===== config.mk =====
export PLATFORM = ihp-sg13g2
export DESIGN_NAME = keypad_cmd
export DESIGN_NICKNAME = d
export VERILOG_FILES = /design/src/rtl/rpn_pkg.sv /design/src/rtl/debounce_ctr.sv /design/src/rtl/keypad_cmd.sv
export SDC_FILE = /design/constraint.sdc
export NUM_CORES = 1
export LEC_CHECK = 0
export ABC_CLOCK_PERIOD_IN_PS = 4400
export BUFFER_PORTS_ARGS = -buffer_cell sg13g2_buf_2
export CORE_ASPECT_RATIO = 1.2
export CORE_MARGIN = 22
export CORE_UTILIZATION = 45
export CTS_CLUSTER_DIAMETER = 50
export DETAILED_ROUTE_END_ITERATION = 6
export PLACE_DENSITY = 0.66
export SLEW_MARGIN = 20
export SYNTH_ARGS = -nofsm -noshare
export SYNTH_HDL_FRONTEND = slang
export SYNTH_HIERARCHICAL = 1
export SYNTH_SLANG_ARGS = --single-unit

===== constraint.sdc =====
create_clock -name clk -period 4.4 [get_ports clk]
set_clock_uncertainty 0.15 [all_clocks]
set_input_delay 0.44 -clock clk [delete_from_list [all_inputs] [get_ports clk]]
set_output_delay 0.44 -clock clk [all_outputs]
set_load 0.01 [all_outputs]

===== src/rtl/rpn_pkg.sv =====
// Shared types for the RPN calculator front end: command codes, debounce states, key helpers.
`timescale 1ns/1ps
package rpn_pkg;

  typedef enum logic [3:0] {
    PUSH  = 4'b0000,
    POP   = 4'b0001,
    ADD   = 4'b0010,
    SUB   = 4'b0011,
    MUL   = 4'b0100,
    SLL   = 4'b0101,
    SRL   = 4'b0110,
    LT    = 4'b0111,
    AND   = 4'b1000,
    OR    = 4'b1001,
    NOR   = 4'b1010,
    XOR   = 4'b1011,
    SWAP  = 4'b1100,
    RSV13 = 4'b1101,
    RSV14 = 4'b1110,
    RSV15 = 4'b1111
  } cmd_t;

  typedef enum logic [1:0] {
    IDLE,
    PRESS_WAIT,
    HELD,
    RELEASE_WAIT
  } db_state_t;

  function automatic logic is_one_hot(input logic [3:0] p);
    return (p != 4'b0000) && ((p & (p - 4'b0001)) == 4'b0000);
  endfunction

  // Bit index of a one-hot pressed vector; KEY3 -> 3 .. KEY0 -> 0.
  function automatic logic [1:0] key_index(input logic [3:0] p);
    logic [1:0] idx;
    idx = 2'd0;
    if (p[1]) idx = 2'd1;
    if (p[2]) idx = 2'd2;
    if (p[3]) idx = 2'd3;
    return idx;
  endfunction

endpackage


===== src/rtl/debounce_ctr.sv =====
// Debounce cycle counter with clear, enable and a terminal-count flag at DEBOUNCE_CYCLES-1.
`timescale 1ns/1ps
module debounce_ctr #(
  parameter int DEBOUNCE_CYCLES = 50000,
  parameter int CNT_W           = 16
) (
  input  logic clk,
  input  logic rst,
  input  logic clear,
  input  logic enable,
  output logic tc
);

  logic [CNT_W-1:0] cnt;

  always_ff @(posedge clk) begin
    if (rst || clear) begin
      cnt <= '0;
    end else if (enable) begin
      cnt <= cnt + 1'b1;
    end
  end

  assign tc = (cnt == CNT_W'(DEBOUNCE_CYCLES - 1));

endmodule


===== src/rtl/keypad_cmd.sv =====
// Debounces the four push-buttons and turns each qualified press into a one-deep
// valid/ready command {mode, 3-key} with the operand switches captured alongside.
`timescale 1ns/1ps
module keypad_cmd
  import rpn_pkg::*;
#(
  parameter int DEBOUNCE_CYCLES = 50000,
  parameter int CNT_W           = 16
) (
  input  logic        clk,
  input  logic        rst,
  input  logic [1:0]  mode,
  input  logic [3:0]  key,
  input  logic [15:0] val,
  input  logic        cmd_ready,
  output logic        cmd_valid,
  output logic [3:0]  cmd_code,
  output logic [15:0] cmd_val,
  output logic        overrun,
  output logic [7:0]  press_count
);

  logic [3:0]  key_s1, key_s2;
  logic [1:0]  mode_s1, mode_s2;
  logic [3:0]  p, cand;
  db_state_t   state, state_next;
  logic        ctr_clear, ctr_en, tc;
  logic        qualify, cand_load;
  logic        qual_q;
  logic [3:0]  qual_code;
  logic [15:0] qual_val;
  logic        accept;

  // Synchronizers reset to all-ones so a held key looks released right after reset.
  always_ff @(posedge clk) begin
    if (rst) begin
      key_s1  <= 4'hF;
      key_s2  <= 4'hF;
      mode_s1 <= 2'b11;
      mode_s2 <= 2'b11;
    end else begin
      key_s1  <= key;
      key_s2  <= key_s1;
      mode_s1 <= mode;
      mode_s2 <= mode_s1;
    end
  end

  assign p = ~key_s2;

  always_ff @(posedge clk) begin
    if (rst) begin
      state <= IDLE;
      cand  <= 4'h0;
    end else begin
      state <= state_next;
      if (cand_load) cand <= p;
    end
  end

  always_comb begin
    state_next = state;
    ctr_clear  = 1'b0;
    ctr_en     = 1'b0;
    qualify    = 1'b0;
    cand_load  = 1'b0;
    unique case (state)
      IDLE: begin
        ctr_clear = 1'b1;
        if (is_one_hot(p)) begin
          state_next = PRESS_WAIT;
          cand_load  = 1'b1;
        end
      end
      PRESS_WAIT: begin
        if (p != cand) begin
          state_next = IDLE;
        end else if (tc) begin
          state_next = HELD;
          qualify    = 1'b1;
        end else begin
          ctr_en = 1'b1;
        end
      end
      HELD: begin
        ctr_clear = 1'b1;
        if (p == 4'h0) state_next = RELEASE_WAIT;
      end
      RELEASE_WAIT: begin
        if (p != 4'h0) begin
          state_next = HELD;
        end else if (tc) begin
          state_next = IDLE;
        end else begin
          ctr_en = 1'b1;
        end
      end
      default: state_next = IDLE;
    endcase
  end

  debounce_ctr #(
    .DEBOUNCE_CYCLES(DEBOUNCE_CYCLES),
    .CNT_W          (CNT_W)
  ) u_ctr (
    .clk   (clk),
    .rst   (rst),
    .clear (ctr_clear),
    .enable(ctr_en),
    .tc    (tc)
  );

  // Payload is captured in the qualifying cycle and offered to the buffer one cycle later.
  always_ff @(posedge clk) begin
    if (rst) begin
      qual_q    <= 1'b0;
      qual_code <= 4'h0;
      qual_val  <= 16'h0;
    end else begin
      qual_q <= qualify;
      if (qualify) begin
        qual_code <= {mode_s2, ~key_index(cand)};
        qual_val  <= val;
      end
    end
  end

  assign accept = cmd_valid && cmd_ready;

  // One-deep buffer: a new command replaces the old only if the slot is empty or draining.
  always_ff @(posedge clk) begin
    if (rst) begin
      cmd_valid   <= 1'b0;
      cmd_code    <= 4'h0;
      cmd_val     <= 16'h0;
      overrun     <= 1'b0;
      press_count <= 8'h0;
    end else begin
      overrun <= 1'b0;
      if (accept) press_count <= press_count + 8'd1;
      if (qual_q) begin
        if (!cmd_valid || accept) begin
          cmd_valid <= 1'b1;
          cmd_code  <= qual_code;
          cmd_val   <= qual_val;
        end else begin
          overrun <= 1'b1;
        end
      end else if (accept) begin
        cmd_valid <= 1'b0;
      end
    end
  end

endmodule

===== ihp-sg13g2_excerpts/config.mk =====
# Excerpt of ihp-sg13g2/config.mk
# A value set with ?= is a default, which the design's own settings replace.
export DONT_USE_CELLS += \
sg13g2_lgcp_1 \
sg13g2_sighold \
sg13g2_slgcp_1 \
sg13g2_dfrbp_2
export IO_PLACER_V ?= Metal2
export IO_PLACER_H ?= Metal3
export MIN_ROUTING_LAYER    ?= Metal2
export MAX_ROUTING_LAYER    ?= Metal5

===== ihp-sg13g2_excerpts/tech.lef =====
# Excerpt of ihp-sg13g2/lef/sg13g2_tech.lef
LAYER Metal2
  TYPE ROUTING ;
  DIRECTION VERTICAL ;
  PITCH 0.48 ;
  WIDTH 0.20 ;
END Metal2
LAYER Metal3
  TYPE ROUTING ;
  DIRECTION HORIZONTAL ;
  PITCH 0.42 ;
  WIDTH 0.20 ;
END Metal3
LAYER Metal4
  TYPE ROUTING ;
  DIRECTION VERTICAL ;
  PITCH 0.48 ;
  WIDTH 0.20 ;
END Metal4
LAYER Metal5
  TYPE ROUTING ;
  DIRECTION HORIZONTAL ;
  PITCH 0.42 ;
  WIDTH 0.20 ;
END Metal5
# Excerpt of ihp-sg13g2/lef/sg13g2_stdcell.lef
SITE CoreSite
  CLASS CORE ;
  SIZE 0.48 BY 3.78 ;
END CoreSite

===== ihp-sg13g2_excerpts/setRC.tcl =====
# Excerpt of ihp-sg13g2/setRC.tcl
# Resistance in kohm and capacitance in pF, per um of wire. Final timing uses extracted values instead.
set_layer_rc -layer Metal2 -resistance 2.53519E-03 -capacitance 1.69121E-04
set_layer_rc -layer Metal3 -resistance 1.54329E-03 -capacitance 1.82832E-04
set_layer_rc -layer Metal4 -resistance 6.31424E-04 -capacitance 1.66454E-04
set_layer_rc -layer Metal5 -resistance 6.84051E-04 -capacitance 8.57431E-05
set_wire_rc -signal -resistance 2.07259E-03 -capacitance 1.73072E-04
set_wire_rc -clock -resistance 2.48603E-03 -capacitance 1.44812E-04

===== ihp-sg13g2_excerpts/cells.lib =====
/* An excerpt, not the whole library; the values are those that the flow read. Cells: for some kinds
   of gate, the type with the most instances after synthesis. Some cells of the worst setup path
   after synthesis are included. Delay tables are given for some arcs of that path. Further tables
   are examples, with their first few index points only. Other cells, attributes and tables are
   omitted. */
/* ihp-sg13g2/lib/sg13g2_stdcell_typ_1p20V_25C.lib */
library (sg13g2_stdcell_typ_1p20V_25C) {
  delay_model : table_lookup;
  capacitive_load_unit (1,pf);
  leakage_power_unit : "1pW";
  time_unit : "1ns";
  voltage_unit : "1V";
  nom_temperature : 25;
  nom_voltage : 1.2;
  operating_conditions (sg13g2_stdcell_typ_1p20V_25C) {
    process : 1;
    temperature : 25;
    voltage : 1.2;
  }
  lu_table_template (TIMING_DELAY_7x7ds1) {
    variable_1 : input_net_transition;
    variable_2 : total_output_net_capacitance;
  }
  power_lut_template (passive_POWER_7x1ds1) {
    variable_1 : input_transition_time;
  }
  cell (sg13g2_a21oi_1) {
    area : 9.072;
    cell_leakage_power : 114.477;
    pin (Y) {
      direction : "output";
      function : "!((A1*A2)+B1)";
      timing () {
        related_pin : "A2";
        timing_sense : negative_unate;
        timing_type : combinational;
        cell_fall (TIMING_DELAY_7x7ds1) {
          index_1 ("0.0186, 0.0966, 0.174, 0.3294, 0.6408, 1.263, 2.5074");
          index_2 ("0.001, 0.0234, 0.039, 0.0648, 0.108, 0.18, 0.3");
          values ( \
            "0.0437264, 0.138243, 0.202253, 0.307777, 0.484323, 0.777835, 1.26719", \
            "0.0725252, 0.175583, 0.240124, 0.345771, 0.522307, 0.816419, 1.30523", \
            "0.0914559, 0.207923, 0.275062, 0.381905, 0.558629, 0.85247, 1.34211", \
            "0.117786, 0.261257, 0.336195, 0.449849, 0.629933, 0.924408, 1.41415", \
            "0.153592, 0.344823, 0.436272, 0.566693, 0.762833, 1.06775, 1.55973", \
            "0.200996, 0.46861, 0.587389, 0.752247, 0.983912, 1.32493, 1.84301", \
            "0.265774, 0.637842, 0.805929, 1.027, 1.32473, 1.73945, 2.33171" \
          );
        }
      }
    }
    pin (A1) {
      direction : "input";
      capacitance : 0.00301392;
    }
    pin (A2) {
      direction : "input";
      capacitance : 0.00304949;
    }
    pin (B1) {
      direction : "input";
      capacitance : 0.00287829;
    }
  }
  cell (sg13g2_buf_8) {
    area : 23.5872;
    pin (X) {
      direction : "output";
      function : "A";
      timing () {
        related_pin : "A";
        timing_sense : positive_unate;
        timing_type : combinational;
        cell_rise (TIMING_DELAY_7x7ds1) {
          index_1 ("0.0186, 0.0966, 0.174, 0.3294, 0.6408, 1.263, 2.5074");
          index_2 ("0.001, 0.1872, 0.312, 0.5184, 0.864, 1.44, 2.4");
          values ( \
            "0.0558704, 0.128711, 0.172578, 0.244419, 0.365035, 0.565099, 0.898737", \
            "0.0936785, 0.167695, 0.211413, 0.283443, 0.403843, 0.604508, 0.938082", \
            "0.118276, 0.194256, 0.23788, 0.309986, 0.430223, 0.630608, 0.964049", \
            "0.153844, 0.234287, 0.277558, 0.348997, 0.468887, 0.668695, 1.00243", \
            "0.202884, 0.292883, 0.335451, 0.406911, 0.526009, 0.725633, 1.05896", \
            "0.269509, 0.377137, 0.419155, 0.489546, 0.608051, 0.806617, 1.13888", \
            "0.359444, 0.487487, 0.536873, 0.606497, 0.725066, 0.923544, 1.25452" \
          );
        }
      }
    }
    pin (A) {
      direction : "input";
      capacitance : 0.00856578;
    }
  }
  cell (sg13g2_dfrbpq_1) {
    area : 48.9888;
    cell_leakage_power : 510.516;
    pin (Q) {
      direction : "output";
      function : "IQ";
    }
    pin (CLK) {
      direction : "input";
      capacitance : 0.00276968;
      internal_power () {
        rise_power (passive_POWER_7x1ds1) {
          index_1 ("0.0186, 0.0966");
          values ( \
            "0.0110468, 0.0106605" \
          );
        }
      }
    }
    pin (D) {
      direction : "input";
      capacitance : 0.00141962;
    }
    pin (RESET_B) {
      direction : "input";
      capacitance : 0.00508666;
    }
    ff (IQ,IQN) {
      clear : "RESET_B'";
      clocked_on : "CLK";
      next_state : "D";
    }
  }
  cell (sg13g2_nand2_1) {
    area : 7.2576;
    cell_leakage_power : 81.2456;
    pin (Y) {
      direction : "output";
      function : "!(A*B)";
    }
    pin (A) {
      direction : "input";
      capacitance : 0.00288593;
    }
    pin (B) {
      direction : "input";
      capacitance : 0.00297812;
    }
  }
  cell (sg13g2_nor2_1) {
    area : 7.2576;
    cell_leakage_power : 82.9235;
    pin (Y) {
      direction : "output";
      function : "!(A+B)";
    }
    pin (A) {
      direction : "input";
      capacitance : 0.00304068;
    }
    pin (B) {
      direction : "input";
      capacitance : 0.00291906;
    }
  }
  cell (sg13g2_or4_1) {
    area : 14.5152;
    pin (X) {
      direction : "output";
      function : "(A+B+C+D)";
      timing () {
        related_pin : "B";
        timing_sense : positive_unate;
        timing_type : combinational;
        cell_fall (TIMING_DELAY_7x7ds1) {
          index_1 ("0.0186, 0.0966, 0.174, 0.3294, 0.6408, 1.263, 2.5074");
          index_2 ("0.001, 0.0234, 0.039, 0.0648, 0.108, 0.18, 0.3");
          values ( \
            "0.181325, 0.268258, 0.309495, 0.371542, 0.469797, 0.630878, 0.897487", \
            "0.207851, 0.294941, 0.336359, 0.39829, 0.496781, 0.65741, 0.924235", \
            "0.227657, 0.315357, 0.35701, 0.419156, 0.517663, 0.678368, 0.945088", \
            "0.258387, 0.349032, 0.391333, 0.45422, 0.553224, 0.714335, 0.981001", \
            "0.302247, 0.398725, 0.442148, 0.507058, 0.606433, 0.768389, 1.03559", \
            "0.357029, 0.466293, 0.512459, 0.57855, 0.680087, 0.842298, 1.10993", \
            "0.432133, 0.563084, 0.615348, 0.686853, 0.790873, 0.955316, 1.22272" \
          );
        }
      }
    }
    pin (A) {
      direction : "input";
      capacitance : 0.00258785;
    }
    pin (B) {
      direction : "input";
      capacitance : 0.00249715;
    }
    pin (C) {
      direction : "input";
      capacitance : 0.00246439;
    }
    pin (D) {
      direction : "input";
      capacitance : 0.00238229;
    }
  }
}

[Word level (Yosys, flattened, before mapping)]
Cells that the tools add are included.
Widths: inputs -> output; s select.
Operators by class
  $add $sub $neg: 3
  $mul: 0
  div/mod/pow operators: 0
  order comparisons: 0
  equality and inequality tests: 10
  shifts and indexed selects: 0
  muxes and demuxes: 26
  bitwise logic cells: 4
  reductions and logical operators: 15
Operator list (count)
  $mux 2: 10
  $add 16x1->16 const B: 1
  $eq 16x16->1 const B: 1
  $mux 1: 14
  $add 8x1->8 const B: 1
  $logic_not 4->1: 2
  $pmux 2 s4: 1
  $ne 3x3->1 const B: 2
  $and 4x4->4: 1
  $eq 2x2->1 const B: 2
  $ne 2x2->1 const B: 2
  $ne 4x4->1: 1
  $not 4->4: 1
  $reduce_and 2->1: 2
  $reduce_and 4->1: 1
  $reduce_bool 4->1: 1
  $reduce_or 2->1: 2
  $sub 4x1->4 const B: 1
  $eq 2x1->1 const B: 1
  $logic_and 1x1->1: 2
  $logic_not 2->1: 1
  $logic_or 1x1->1: 2
  $ne 2x1->1 const B: 1
  $not 2->2: 1
  4 further kinds: 4
Storage, ports and cells
  register bits: 85
  bits in latches: 0
  RAM bits: 0
  ROM bits: 0
  bits of input ports: 25
  output and inout port bits: 30
  logic and storage cells: 73
  memories kept: 0

[Depth between registers and ports, before layout]
  depth in word-level cells: 7
  gate-level depth with buffers: 10
  depth with buffers taken out: 8

[Cells and area by module]
Netlist, hierarchy kept.
By module, submodules not included
  keypad_cmd: instances 1, cells each 322, area each 5738.9 um^2, seq. area each 3380.2 um^2
  debounce_ctr: instances 1, cells each 87, area each 1480.6 um^2, seq. area each 783.8 um^2

[Worst setup path before layout]
No wires, ideal clock.
  kind: reg-to-reg
  start: register cand[2]
  end: register u_ctr.cnt[15]
  library setup time: 0.125 ns
  data arrival time: 1.618 ns
  data required time: 4.125 ns
  setup slack: 2.507 ns
  cell stages (with the launch flop): 10
  buffers on the path: 1
  period minus slack after synthesis: 1.893 ns
  cell sequence: dfrbpq_1 > xnor2_1 > nor2_2 > buf_8 > a21oi_1 > nor3_1 > nand3_1 > or4_1 > or3_1 > a21oi_1
On the way
  longest elaborated chain between the ends: 3
Ends and longest elaborated chain
  from (decl): line keypad_cmd.sv:25  | logic [3:0] p, cand;
  from (signal assigned): line keypad_cmd.sv:57  | if (cand_load) cand <= p;
  $ne 4x4->1: line keypad_cmd.sv:76  | if (p != cand) begin
  $mux 1: line keypad_cmd.sv:76
  $pmux 1 s2: line keypad_cmd.sv:67  | unique case (state)
  named net ctr_en: line keypad_cmd.sv:27  | logic ctr_clear, ctr_en, tc;
  to (signal assigned): line debounce_ctr.sv:20  | cnt <= cnt + 1'b1;
  to (decl): line debounce_ctr.sv:14  | logic [CNT_W-1:0] cnt;
The timed path passes the listed nets, and every way through them passes these cells.
A chain may end at the register's enable or synchronous reset.

[Worst setup path after layout]
  start: register key_s2[0]
  end: register u_ctr.cnt[15]
On the way
  longest elaborated chain between the ends: 4
  elaborated cells on any way between the ends: 6
  classes of those cells: eq/ne (1); mux (3); bitwise (1); reduce/logical (1)
Ends and longest elaborated chain
  from (decl): line keypad_cmd.sv:23  | logic [3:0] key_s1, key_s2;
  from (signal assigned): line keypad_cmd.sv:43  | key_s2 <= key_s1;
  $not 4->4 *: line keypad_cmd.sv:49  | assign p = ~key_s2;
  $ne 4x4->1 or $reduce_bool 4->1 (tied branches): line keypad_cmd.sv:76, keypad_cmd.sv:90
  $mux 1, on equally long branches: line keypad_cmd.sv:76, keypad_cmd.sv:90
  $pmux 1 s2 *: line keypad_cmd.sv:67
  named net ctr_en: line keypad_cmd.sv:27
Mark *: on every way through the listed nets, which the timed path passes. The rest lies on a longest branch.

[Use of the excerpt's cells after synthesis]
Instances and area
  dfrbpq_1: count 85, area of all instances 4164.0 um^2
  a21oi_1: count 55, area of all instances 499.0 um^2
  nand2_1: count 52, area of all instances 377.4 um^2
  nor2_1: count 26, area of all instances 188.7 um^2
  buf_8: count 3, area of all instances 70.8 um^2
  or4_1: count 3, area of all instances 43.5 um^2
  other types (22): count 185, area of all instances 1876.1 um^2
  total: count 409, area of all instances 7219.5 um^2

[Cell delays on the worst setup path before layout]
No wires, ideal clock.
Launch
  kind: reg-to-reg
  launch clock arrival: 0.0000 ns
Arcs
  dfrbpq_1: arc CLK -> Q, edge in and out rise -> fall, input slew 0.0000 ns, fanout 4, load 0.0137 pF, arc delay 0.1764 ns, output arrival 0.1764 ns
  xnor2_1: arc A -> Y, edge in and out fall -> fall, input slew 0.0509 ns, fanout 3, load 0.0110 pF, arc delay 0.1290 ns, output arrival 0.3054 ns
  nor2_2: arc B -> Y, edge in and out fall -> rise, input slew 0.0860 ns, fanout 10, load 0.0370 pF, arc delay 0.1691 ns, output arrival 0.4745 ns
  buf_8: arc A -> X, edge in and out rise -> rise, input slew 0.1710 ns, fanout 10, load 0.0313 pF, arc delay 0.1297 ns, output arrival 0.6042 ns
  a21oi_1: arc A2 -> Y, edge in and out rise -> fall, input slew 0.0359 ns, fanout 1, load 0.0028 pF, arc delay 0.0580 ns, output arrival 0.6621 ns
  nor3_1: arc C -> Y, edge in and out fall -> rise, input slew 0.0397 ns, fanout 5, load 0.0173 pF, arc delay 0.2090 ns, output arrival 0.8711 ns
  nand3_1: arc A -> Y, edge in and out rise -> fall, input slew 0.2511 ns, fanout 6, load 0.0174 pF, arc delay 0.2324 ns, output arrival 1.1035 ns
  or4_1: arc B -> X, edge in and out fall -> fall, input slew 0.1969 ns, fanout 5, load 0.0163 pF, arc delay 0.2924 ns, output arrival 1.3958 ns
  or3_1: arc B -> X, edge in and out fall -> fall, input slew 0.0853 ns, fanout 1, load 0.0030 pF, arc delay 0.1589 ns, output arrival 1.5548 ns
  a21oi_1: arc A2 -> Y, edge in and out fall -> rise, input slew 0.0345 ns, fanout 1, load 0.0014 pF, arc delay 0.0631 ns, output arrival 1.6179 ns
At the end point
  data arrival time: 1.6179 ns
  data required time: 4.1252 ns
  setup slack: 2.5073 ns

==> results.sh <==
export IMPL_worst_pin_slew_ps=344
export IMPL_avgSynthCellArea_um2=17.7
export IMPL_cp_start_kind="flip-flop"
export IMPL_setup_viol=0
export IMPL_synthCells=409
export IMPL_die_y_um=183
export IMPL_clk_pin_slew_worst_paths_ps=30
export IMPL_num_rows=36
export IMPL_tap_cells=0
export IMPL_clock_path_buffers=2
export IMPL_area_delta_synth_final_pct=20.7
export IMPL_wirelength_mm=11.8
export IMPL_yosys_warnings=4
export IMPL_ys_seq_elements=85
export IMPL_n_fill_cell=899
export IMPL_crit_type="reg2reg"
export IMPL_synthTopCellsByArea="dfrbpq_1 (58%), a21oi_1 (6.9%), nand2_1 (5.2%)"
export IMPL_drtIter0Drc=152
export IMPL_drc=0
export IMPL_cts_tree="done"
export IMPL_hold_viol=0
export IMPL_coreArea_um2=15700
export IMPL_start_util=0.461
export IMPL_post_route_min_period_ps=2200
export IMPL_routed_via_density=5.32
export IMPL_holdBufCountCts=0
export IMPL_grt_setup_unrepaired="false"
export IMPL_postCtsSetupRepairBufs=0
export IMPL_drv_fanout=1
export IMPL_slew_headroom=0.863
export IMPL_fin_nets=594
export IMPL_status="finished with violations"
export IMPL_overflow=0
export IMPL_clockRootBuffer="buf_4"
export IMPL_combPwrFrac=0.042
export IMPL_ys_seq_area_frac=0.577
export IMPL_crit_top_cell="a21oi_1"
export IMPL_dp_hpwl_mm=9.17
export IMPL_pwr_share_seq=0.657
export IMPL_irDropWorstVdd_mv=1.43
export IMPL_arrival_ps=2260
export IMPL_cp_end_kind="flip-flop"
export IMPL_timing_fmax_ghz=0.454
export IMPL_synth_top_area_cell="dfrbpq_1"
export IMPL_antenna_found_initial=0
export IMPL_design_portCount=55
export IMPL_yosysUniqueCellTypes=28
export IMPL_synth_top_area_share=0.577
export IMPL_maxCapViolations=0
export IMPL_cts_resized=0
export IMPL_drt_antenna_violating_nets=0
export IMPL_portBuffers=54
export IMPL_placedCellCount=550
export IMPL_cts_sinks=85
export IMPL_slowest_delay_ps=330
export IMPL_violations="max-fanout violations"
export IMPL_tns_ps=0
export IMPL_cts_buffers=17
export IMPL_grt_util_all_layers=0.0585
export IMPL_netlist_area_um2=7220
export IMPL_required_ps=4460
export IMPL_switchingPower_w=0.000247
export IMPL_grt_max_degree=17
export IMPL_grt_pass1_wl_mm=19.5
export IMPL_drive_above_1_share=0.125
export IMPL_total_power_w=0.00159
export IMPL_critPathMaxFanout=7
export IMPL_intPower_w=0.00135
export IMPL_drv_slew=0
export IMPL_wl_per_cell_um=20.4
export IMPL_power_share_switching=0.155
export IMPL_hold_class="in2reg"
export IMPL_first_pass_iters=4
export IMPL_p_leak_nw=465
export IMPL_place_gp_congestion=0.502
export IMPL_critical_path_slowest_cell="or4_1"
export IMPL_fin_cells=578
export IMPL_htree_levels=4
export IMPL_power_density_nw_per_um2=183
export IMPL_path_cells="buf_1, xor2_1, and3_1, a21oi_1, nor3_1, nand3_1, or4_1, or3_1, a21oi_1"
export IMPL_fin_crit_sh=0.500
export IMPL_diodes=0
export IMPL_die_area_um2=29200
export IMPL_grt_pass1_vias=3215
export IMPL_die_w_um=160
export IMPL_clk_latency_ps=340
export IMPL_via_count=3075
export IMPL_p_clk_frac=0.301
-- state kept, by name, indices dropped and copies added, names as in the netlist --
| signal | cells |
|---|---|
| key_s2 | 4 |
| mode_s1 | 2 |
| state | 2 |
| cmd_valid | 1 |
| press_count | 8 |
| key_s1 | 4 |
| mode_s2 | 2 |
| cmd_val | 16 |
| overrun | 1 |
| cand | 4 |
| qual_code | 4 |
| qual_q | 1 |
| u_ctr/cnt | 16 |
| cmd_code | 4 |
| qual_val | 16 |
-- cell usage after synthesis --
cell / count
nand2b_1: 3
and3_1: 3
nor2_1: 26
nor3_1: 10
inv_1: 11
a22oi_1: 1
buf_4: 3
and4_1: 3
nand3_1: 10
dfrbpq_1: 85
nor2b_1: 2
nand4_1: 26
or4_1: 3
a221oi_1: 1
tiehi: 2
xor2_1: 13
xnor2_1: 15
or2_1: 16
a21oi_1: 55
nand2_1: 52
buf_1: 20
buf_8: 3
nor2_2: 1
buf_2: 5
nor4_1: 8
or3_1: 3
and2_1: 4
o21ai_1: 25
-- metal layers --
metal	vias to the layer above	global-route usage	routed length, um
Metal1	1722	-	-
Metal2	1315	0.165	7130
Metal3	38	0.0800	4530
Metal4	0	0	144
Metal5	-	0	0
-- power groups by stage --
stage | Combinational, W | Sequential, W | Clock, W
finish | 0.0000664 | 0.00105 | 0.000480
CTS | 0.0000656 | 0.00105 | 0.000496
global route | 0.0000753 | 0.00105 | 0.000527
global placement | 0.0000644 | 0.00106 | 0
floorplan | 0.0000529 | 0.00106 | 0
detailed placement | 0.0000654 | 0.00106 | 0
-- through the flow --
step           setup slack (ps)  area (um^2)  utilization  hold WS, ps
6_report                   2200         8710        0.556          113
5_1_grt                    1980         8710        0.556         71.0
4_1_cts                    2220         8710        0.556         97.2
3_5_place_dp               2230         8260        0.527          121
3_3_place_gp               2300         8260        0.527          119
2_1_floorplan              2510         7820            -          116
-- path summary, 6_finish.rpt --
path | endpoint | cells past startpoint | slack [ps] | start
worst min-delay path | key_s1[2] | 2 | 110 | key[2]
worst max-delay path | u_ctr/cnt[15] | 9 | 2200 | key_s2[0]
worst min register to register | mode_s2[0] | 1 | 130 | mode_s1[0]
worst max register to register | u_ctr/cnt[15] | 9 | 2200 | key_s2[0]
-- layout make-up --
cell class | count | area [um^2] | share of cell area
clock inverters | 11 | 59.9 | 0.00687
multi-input cells | 280 | 2680 | 0.307
repair buffers | 89 | 744 | 0.0854
clock buffers | 17 | 392 | 0.0450
flip-flops and latches | 85 | 4160 | 0.478
inverters | 11 | 59.9 | 0.00687
tie cells | 85 | 617 | 0.0708
-- placed cells by master, fill, tap and decap left out, types with 4 or more instances in the layout --
cell / netlist / routed
a21oi_1: 55 / 55
and2_1: 4 / 4
buf_1: 20 / 35
buf_2: 5 / 54
buf_8: 3 / 16
dfrbpq_1: 85 / 85
inv_1: 11 / 22
nand2_1: 52 / 52
nand3_1: 10 / 10
nand4_1: 26 / 26
nor2_1: 26 / 26
nor3_1: 10 / 10
nor4_1: 8 / 8
o21ai_1: 25 / 25
or2_1: 16 / 16
tiehi: 2 / 85
xnor2_1: 15 / 15
xor2_1: 13 / 13
-- kinds of logic after synthesis --
family | synth area share
AO/OA/AOI/OAI | 0.104
buffers and inverters | 0.0505
other | 0.00201
XOR/XNOR | 0.0563
AND/OR/NAND/NOR | 0.210
flip-flops | 0.577
-- critical path, delay by kind of cell, from the launching register on --
| family | cells | cell delay, ps |
|---|---|---|
| DFF | 1 | 240 |
| AOI/OAI and AO/OA | 2 | 130 |
| buffers and inverters | 1 | 160 |
| and+or+nand+nor | 5 | 1240 |
| xor gates and xnor gates | 1 | 140 |
Power figures use the tool's default switching activity.
